==> config.mk <==
export PLATFORM = ihp-sg13g2
export DESIGN_NAME = mvu_wrc_arbiter_flat
export DESIGN_NICKNAME = d
export VERILOG_FILES = /design/src/rtl/mvu_pkg.sv /design/src/rtl/mvu_wrc_arbiter_pkg.sv /design/src/rtl/mvu_wrc_arbiter_if.sv /design/src/rtl/mvu_wrc_arbiter_fifo.sv /design/src/rtl/mvu_wrc_arbiter.sv /design/src/flat_wrapper.sv
export SDC_FILE = /design/constraint.sdc
export NUM_CORES = 2
export LEC_CHECK = 0
export BUFFER_PORTS_ARGS = -buffer_cell sg13g2_buf_2
export CORE_UTILIZATION = 60
export CTS_BUF_LIST = sg13g2_buf_8
export DETAILED_ROUTE_END_ITERATION = 8
export GPL_TIMING_DRIVEN = 0
export PLACE_DENSITY = 0.85
export SYNTH_ARGS = -nofsm -noshare
export SYNTH_HDL_FRONTEND = slang
export SYNTH_HIERARCHICAL = 1
export SYNTH_SLANG_ARGS = --single-unit
export TNS_END_PERCENT = 1
==> constraint.sdc <==
create_clock -name clk -period 7.1 [get_ports clk]
set_input_delay 0 -clock clk [delete_from_list [all_inputs] [get_ports clk]]
set_output_delay 0 -clock clk [all_outputs]
set_load 0.02 [all_outputs]
==> src/rtl/mvu_pkg.sv <==
// Shared MVU geometry constants used by the data-memory write path.
package mvu_pkg;
    localparam int NMVU    = 8;
    localparam int BDBANKA = 15;
    localparam int BDBANKW = 64;
endpackage

==> src/rtl/mvu_wrc_arbiter_pkg.sv <==
// Helpers for the write-port arbiter; re-uses the MVU geometry from mvu_pkg.
package mvu_wrc_arbiter_pkg;
    import mvu_pkg::*;

    localparam int STALL_W = 16;

    // Index wrap for the round-robin scan; idx is always below 2*n.
    function automatic int rr_wrap(input int idx, input int n);
        return (idx >= n) ? idx - n : idx;
    endfunction
endpackage

==> src/rtl/mvu_wrc_arbiter_if.sv <==
// Requester-side and MVU-side write bus of the arbiter.
interface mvu_wrc_arbiter_if
    import mvu_pkg::*;
#(
    parameter int NREQ   = NMVU,
    parameter int ADDR_W = BDBANKA,
    parameter int DATA_W = BDBANKW
);
    logic [NREQ-1:0]        req_valid;
    logic [NREQ-1:0]        req_ready;
    logic [NREQ*ADDR_W-1:0] req_addr;
    logic [NREQ*DATA_W-1:0] req_word;
    logic [NREQ-1:0]        wrc_en;
    logic [ADDR_W-1:0]      wrc_addr;
    logic [DATA_W-1:0]      wrc_word;
    logic [NREQ-1:0]        wrc_grnt;

    // master: transposers plus MVU grant source; slave: the arbiter
    modport master (
        output req_valid, req_addr, req_word, wrc_grnt,
        input  req_ready, wrc_en, wrc_addr, wrc_word
    );
    modport slave (
        input  req_valid, req_addr, req_word, wrc_grnt,
        output req_ready, wrc_en, wrc_addr, wrc_word
    );
endinterface

==> src/rtl/mvu_wrc_arbiter_fifo.sv <==
// Per-requester synchronous FIFO; the head word is visible while not empty.
module wrc_req_fifo #(
    parameter int DEPTH = 4,
    parameter int W     = 8,
    localparam int AW   = $clog2(DEPTH),
    localparam int CW   = AW + 1
) (
    input  logic          clk,
    input  logic          rst,
    input  logic          push,
    input  logic          pop,
    input  logic [W-1:0]  din,
    output logic [W-1:0]  head,
    output logic [CW-1:0] count,
    output logic          empty,
    output logic          full
);
    logic [W-1:0]  mem [DEPTH];
    logic [CW-1:0] wr_ptr;
    logic [CW-1:0] rd_ptr;

    assign count = wr_ptr - rd_ptr;
    assign empty = (count == '0);
    assign full  = (count == CW'(DEPTH));
    assign head  = mem[rd_ptr[AW-1:0]];

    always_ff @(posedge clk or posedge rst) begin
        if (rst) begin
            wr_ptr <= '0;
            rd_ptr <= '0;
        end else begin
            if (push) wr_ptr <= wr_ptr + 1'b1;
            if (pop)  rd_ptr <= rd_ptr + 1'b1;
        end
    end

    always_ff @(posedge clk) begin
        if (push) mem[wr_ptr[AW-1:0]] <= din;
    end
endmodule

==> src/rtl/mvu_wrc_arbiter.sv <==
// Round-robin arbiter feeding the single MVU data-memory write port from
// NREQ buffered requesters through one registered output stage.
module mvu_wrc_arbiter
    import mvu_pkg::*;
    import mvu_wrc_arbiter_pkg::*;
#(
    parameter int NREQ   = NMVU,
    parameter int ADDR_W = BDBANKA,
    parameter int DATA_W = BDBANKW,
    parameter int DEPTH  = 4
) (
    input  logic               clk,
    input  logic               rst,
    mvu_wrc_arbiter_if.slave   bus,
    output logic               idle,
    output logic [STALL_W-1:0] stall_cnt
);
    localparam int SEL_W = (NREQ > 1) ? $clog2(NREQ) : 1;
    localparam int CW    = $clog2(DEPTH) + 1;
    localparam int W     = ADDR_W + DATA_W;

    logic [NREQ-1:0] fifo_empty, fifo_full, push, pop;
    logic [W-1:0]    head  [NREQ];
    logic [CW-1:0]   count [NREQ];

    logic [NREQ-1:0]   en_q;
    logic [ADDR_W-1:0] addr_q;
    logic [DATA_W-1:0] word_q;
    logic [SEL_W-1:0]  rr_ptr;

    logic              complete, load, found, any_cnt;
    logic [SEL_W-1:0]  winner;
    logic [2*NREQ-1:0] dbl, shifted;
    logic [NREQ-1:0]   rot;

    for (genvar i = 0; i < NREQ; i++) begin : g_fifo
        wrc_req_fifo #(.DEPTH(DEPTH), .W(W)) u_fifo (
            .clk   (clk),
            .rst   (rst),
            .push  (push[i]),
            .pop   (pop[i]),
            .din   ({bus.req_addr[i*ADDR_W +: ADDR_W], bus.req_word[i*DATA_W +: DATA_W]}),
            .head  (head[i]),
            .count (count[i]),
            .empty (fifo_empty[i]),
            .full  (fifo_full[i])
        );
        assign push[i] = bus.req_valid[i] & ~fifo_full[i];
        assign pop[i]  = load & found & (winner == SEL_W'(i));
    end

    assign bus.req_ready = ~fifo_full;
    assign bus.wrc_en    = en_q;
    assign bus.wrc_addr  = addr_q;
    assign bus.wrc_word  = word_q;

    assign complete = |(en_q & bus.wrc_grnt);
    assign load     = ~(|en_q) | complete;

    // Rotate so the slot after rr_ptr sits at bit 0, pick the lowest, map back.
    always_comb begin
        dbl     = {~fifo_empty, ~fifo_empty};
        shifted = dbl >> (int'(rr_ptr) + 1);
        rot     = shifted[NREQ-1:0];
        found   = 1'b0;
        winner  = '0;
        for (int k = NREQ - 1; k >= 0; k--) begin
            if (rot[k]) begin
                found  = 1'b1;
                winner = SEL_W'(rr_wrap(int'(rr_ptr) + 1 + k, NREQ));
            end
        end
    end

    always_comb begin
        any_cnt = 1'b0;
        for (int i = 0; i < NREQ; i++) any_cnt = any_cnt | (|count[i]);
        idle = ~any_cnt & ~(|en_q);
    end

    always_ff @(posedge clk or posedge rst) begin
        if (rst) begin
            en_q      <= '0;
            addr_q    <= '0;
            word_q    <= '0;
            rr_ptr    <= SEL_W'(NREQ - 1);
            stall_cnt <= '0;
        end else begin
            if ((|en_q) && !complete && (stall_cnt != '1))
                stall_cnt <= stall_cnt + 1'b1;
            if (load) begin
                if (found) begin
                    en_q             <= NREQ'(1) << winner;
                    {addr_q, word_q} <= head[winner];
                    rr_ptr           <= winner;
                end else begin
                    en_q <= '0;
                end
            end
        end
    end
endmodule

==> src/flat_wrapper.sv <==
// flat-port wrapper written by rule: the top's interface ports become plain ports
module mvu_wrc_arbiter_flat import mvu_pkg::*; import mvu_wrc_arbiter_pkg::*;
#(
    parameter int NREQ   = NMVU,
    parameter int ADDR_W = BDBANKA,
    parameter int DATA_W = BDBANKW,
    parameter int DEPTH  = 4
)
  (clk, rst, idle, stall_cnt, bus_req_valid, bus_req_addr, bus_req_word, bus_wrc_grnt, bus_req_ready, bus_wrc_en, bus_wrc_addr, bus_wrc_word);
  mvu_wrc_arbiter_if #(.NREQ(NREQ), .ADDR_W(ADDR_W), .DATA_W(DATA_W)) bus_i ();
  input  logic clk;
  input  logic rst;
  output logic idle;
  output logic [STALL_W-1:0] stall_cnt;
  input wire logic [$bits(bus_i.req_valid)-1:0] bus_req_valid;
  input wire logic [$bits(bus_i.req_addr)-1:0] bus_req_addr;
  input wire logic [$bits(bus_i.req_word)-1:0] bus_req_word;
  input wire logic [$bits(bus_i.wrc_grnt)-1:0] bus_wrc_grnt;
  output wire logic [$bits(bus_i.req_ready)-1:0] bus_req_ready;
  output wire logic [$bits(bus_i.wrc_en)-1:0] bus_wrc_en;
  output wire logic [$bits(bus_i.wrc_addr)-1:0] bus_wrc_addr;
  output wire logic [$bits(bus_i.wrc_word)-1:0] bus_wrc_word;
  assign bus_i.req_valid = bus_req_valid;
  assign bus_i.req_addr = bus_req_addr;
  assign bus_i.req_word = bus_req_word;
  assign bus_i.wrc_grnt = bus_wrc_grnt;
  assign bus_req_ready = bus_i.req_ready;
  assign bus_wrc_en = bus_i.wrc_en;
  assign bus_wrc_addr = bus_i.wrc_addr;
  assign bus_wrc_word = bus_i.wrc_word;
  mvu_wrc_arbiter #(.NREQ(NREQ), .ADDR_W(ADDR_W), .DATA_W(DATA_W), .DEPTH(DEPTH)) u_core (.clk(clk), .rst(rst), .bus(bus_i), .idle(idle), .stall_cnt(stall_cnt));
endmodule
==> flow_metrics.py <==
metrics = {
    "sta": {
        "setup_failing_eps_final": 0,
        "worst_slew_margin_rel_pct": 51.1,
        "drv_fanout": 2,
        "min_period_ns": 4.50,
        "final_max_slew_viol_count": 0,
        "fin_crit_sh_pct": 63.4,
        "achievable-frequency_mhz": 222,
        "worstMarginPinSlew_ns": 1.23,
        "fin_skew_ns": 0.0244,
        "hold_violations": 0,
        "totalNegativeSetupSlack_ns": 0,
        "hold_ws_ns": 0.113,
        "rsz_0062_raised_after_global_routing": "no",
    },
    "setup_path": {
        "cpLargestDelayFamily": "buffers and inverters",
        "timing.rr.end": "u_core/bus.wrc_addr[6]$_DFFE_PP0P_",
        "classification_of_the_worst_setup_path": "reg2reg",
        "startpoint_type": "flop",
        "crit_path_max_incr_delay_ns": 0.68,
        "critPathRequiredTime_ns": 7.52,
        "rrSetupSlack_ns": 2.60,
        "critical-path-slowest-cell": "buf_1",
        "crit-reg2reg-launch": "u_core/g_fifo[3].u_fifo/rd_ptr[0]$_DFFE_PP0P_",
        "worstPathCellList": "buf_1 -> xor2_1 -> nand2b_1 -> nor2_1 -> buf_4 -> buf_4 -> buf_1 -> mux4_1 -> mux2_1 -> mux2_1 -> nand2_1 -> a221oi_1 -> buf_4 -> and2_1 -> buf_8 -> buf_1 -> buf_4 -> buf_1 -> a22oi_1 -> nand3_1",
        "critPathBufInv": 9,
        "crit_path_end_kind": "flop",
        "worst_ep_arrival_time_ns": 4.92,
        "r2r.worst_path.cells": 20,
        "crit_fanout": 8,
        "worstSetupStartpoint": "u_core/g_fifo[3].u_fifo/rd_ptr[0]$_DFFE_PP0P_",
    },
    "cts": {
        "cts_post_setup_buffers_inserted": 0,
        "cts_tree": "done",
        "clk_tree_root_cell": "buf_8",
        "clock_latency_ns": 0.56,
        "h-tree-depth": 6,
        "clk_path_buf_depth": 4,
        "inserted_clock_buffers": 417,
        "clock-sinks": 2682,
        "path_clk_slew_ns": 0.04,
    },
    "placed_design": {
        "dp_hpwl_um": 476000,
        "portBuffers": 761,
        "gp_routability_congestion": 0.521,
    },
    "floorplan": {
        "initial_utilization_pct": 60.2,
        "chipWidth_um": 653,
        "io_pins": 762,
        "fp.dieArea_mm2": 0.426,
        "row_count": 163,
        "well_tap_count": 0,
        "dieHeight_um": 653,
        "core_area_mm2": 0.380,
    },
    "synth": {
        "synthDominantAreaCellType": "dfrbpq_1",
        "seq_area_frac_synth_pct": 57.4,
        "netlist_area_mm2": 0.229,
        "postSynthAreaPerCell_um2": 29.3,
        "yosys_warnings": 12,
        "synth-seq-cells": 2682,
        "synthCells": 7815,
        "ys_types": 40,
        "synth_area_leaders": "dfrbpq_1 57%, mux2_1 21%, mux4_1 11%",
        "yosysTopAreaCellShare_pct": 57.4,
    },
    "detailed_routing": {
        "vias_post_dr": 90000,
        "drt-pass1-iter-count": 5,
        "route.final.wire_length_um": 640000,
        "drt-wirelength-per-cell_um": 47.9,
        "drt_iter0_markers": 7606,
        "via_density_per_instance": 6.74,
        "drc_errors": 0,
        "final_antenna_net_count": 0,
    },
    "worst_hold_path": {
        "hold_path_depth": 3,
        "min_from": "bus_req_addr[7]",
        "timing.hold.worst_endpoint": "u_core/g_fifo[0].u_fifo/mem[3][71]$_DFFE_PP_",
        "timing.hold.worst.class": "in2reg",
    },
    "cells_and_area": {
        "layout-area-overhead-vs-synth_pct": 26.4,
        "share_of_final_layout_standard_cells_stronger_than_drive_strength_1_pct": 14.3,
        "fin_nets": 14000,
    },
    "flow_run": {
        "max_cap_violations": 1,
    },
    "grt": {
        "grt.overflow.total": 0,
        "number_of_antenna_violations_at_the_first_check_in_global_routing": 45,
        "grt_pass1_wl_um": 867000,
        "first_global_vias": 90200,
        "global_route_usage_sum_pct": 18.5,
        "grt_max_degree": 17,
    },
    "status": {
        "run_status": "finished with violations",
        "failing_checks": "capacitance limit, fanout limit",
    },
    "power": {
        "p_per_area_mw_per_mm2": 249,
        "power.ir.vdd_worst_mv": 8.58,
        "static-leakage-power_nw": 8510,
    },
}
final cells by class:
class,instances,area [um2]
Timing Repair Buffer,2551,31300
Clock inverter,3,21.8
Clock buffer,465,11000
Fill cell,12800,90800
Sequential cell,2682,131000
Multi-Input combinational cell,4396,85100
Buffer,606,11600
Inverter,123,777
Antenna cell,2,10.9
Tie cell,2528,18300
synthesized netlist by cell type, drive strengths merged:
library cell	n
nand2b	24
dfrbpq	2682
and3	4
nand4	12
and4	1
xnor2	67
mux4	643
o21ai	93
nor4	8
or3	1
and2	15
nor2	37
nor2b	34
inv	123
nand2	117
nand3b	8
a21oi	111
a21o	98
nor3	20
xor2	36
a22oi	174
buf	606
tiehi	8
nand3	103
or2	5
mux2	2777
a221oi	8
worst register-to-register path: cells and delay by family (launching register included):
kind	cells	stage delay, ns
buffers and inverters	9	2.40
and+or+nand+nor	5	0.64
muxes	3	0.48
AOI/OAI and AO/OA	2	0.46
xor gates and xnor gates	1	0.22
DFF	1	0.18
what timing repair did:
action	CTS	global route
hold buffers	1233	19
endpoints found under the setup margin	0	0
endpoints found under the hold margin	2550	37
resized for setup	0	0
report_power, final:
part	internal [mW]	switching [mW]
Clock	4.83	4.08
Sequential	31.1	3.07
Combinational	15.4	13.7
flip-flops by register name (all words and copies together) (netlist names):
| register | count |
|---|---|
| u_core/bus.wrc_en | 8 |
| u_core/g_fifo.u_fifo/wr_ptr | 24 |
| u_core/rr_ptr | 3 |
| u_core/bus.wrc_addr | 15 |
| u_core/g_fifo.u_fifo/rd_ptr | 24 |
| u_core/g_fifo.u_fifo/mem | 2528 |
| u_core/bus.wrc_word | 64 |
| u_core/stall_cnt | 16 |
worst max-delay path by stage:
stage	cells after the start	to
6_report	20	u_core/bus.wrc_addr[6]$_DFFE_PP0P_
5_1_grt	20	u_core/bus.wrc_addr[6]$_DFFE_PP0P_
4_1_cts	20	u_core/bus.wrc_addr[6]$_DFFE_PP0P_
3_5_place_dp	20	u_core/bus.wrc_addr[6]$_DFFE_PP0P_
3_3_place_gp	2	u_core/stall_cnt[3]$_DFFE_PP0P_
2_1_floorplan	18	u_core/g_fifo[7].u_fifo/rd_ptr[2]$_DFFE_PP0P_
logic make-up after synthesis:
group | Yosys count | share of synthesized area (%)
multiplexers | 3420 | 32.8
flip-flops | 2682 | 57.4
buffers and inverters | 729 | 5.42
AO/OA/AOI/OAI | 484 | 2.23
AND/OR/NAND/NOR | 389 | 1.52
XOR/XNOR | 103 | 0.653
other | 8 | 0.0254
layer usage:
metal   track usage (%)  vias up  wire, um
Metal5                0        -      1040
Metal4             2.21      148     48900
Metal3             28.6     4460    273000
Metal2             44.5    44700    317000
Metal1                -    40600         -
per-stage QoR:
stage | cell area, um2 | setup WS [ns] | utilization (%) | total power, mW | cells
finish | 290000 | 2.60 | 76.1 | 72.2 | 13400
global route | 290000 | 2.39 | 76.1 | 74.1 | 13400
CTS | 289000 | 2.64 | 76.0 | 70.8 | 13300
detailed placement | 258000 | 2.68 | 67.9 | 61.7 | 11600
global placement | 254000 | 2.99 | 66.8 | 59.1 | 11100
floorplan | 247000 | 4.87 | - | 52.1 | 10300
cells in the final DEF (no fill, tap or decap), types with 12 or more instances in the layout:
cell type,netlist,final
mux2_2,72,72
nand2_1,109,109
buf_2,114,875
nand2b_1,23,23
buf_1,37,575
buf_8,295,760
xnor2_1,67,67
buf_16,34,34
dlygate4sd3_1,0,1252
tiehi,8,2528
a21oi_1,108,108
nor2_1,28,28
mux2_1,2705,2705
inv_1,112,114
a22oi_1,174,174
o21ai_1,93,93
nor2b_1,32,32
xor2_1,36,36
dfrbpq_1,2682,2682
buf_4,126,126
mux4_1,643,643
a21o_1,98,98
and2_1,15,15
nand4_1,12,12
nand3_1,103,103
Note: power is estimated with default switching activity, not from simulation.
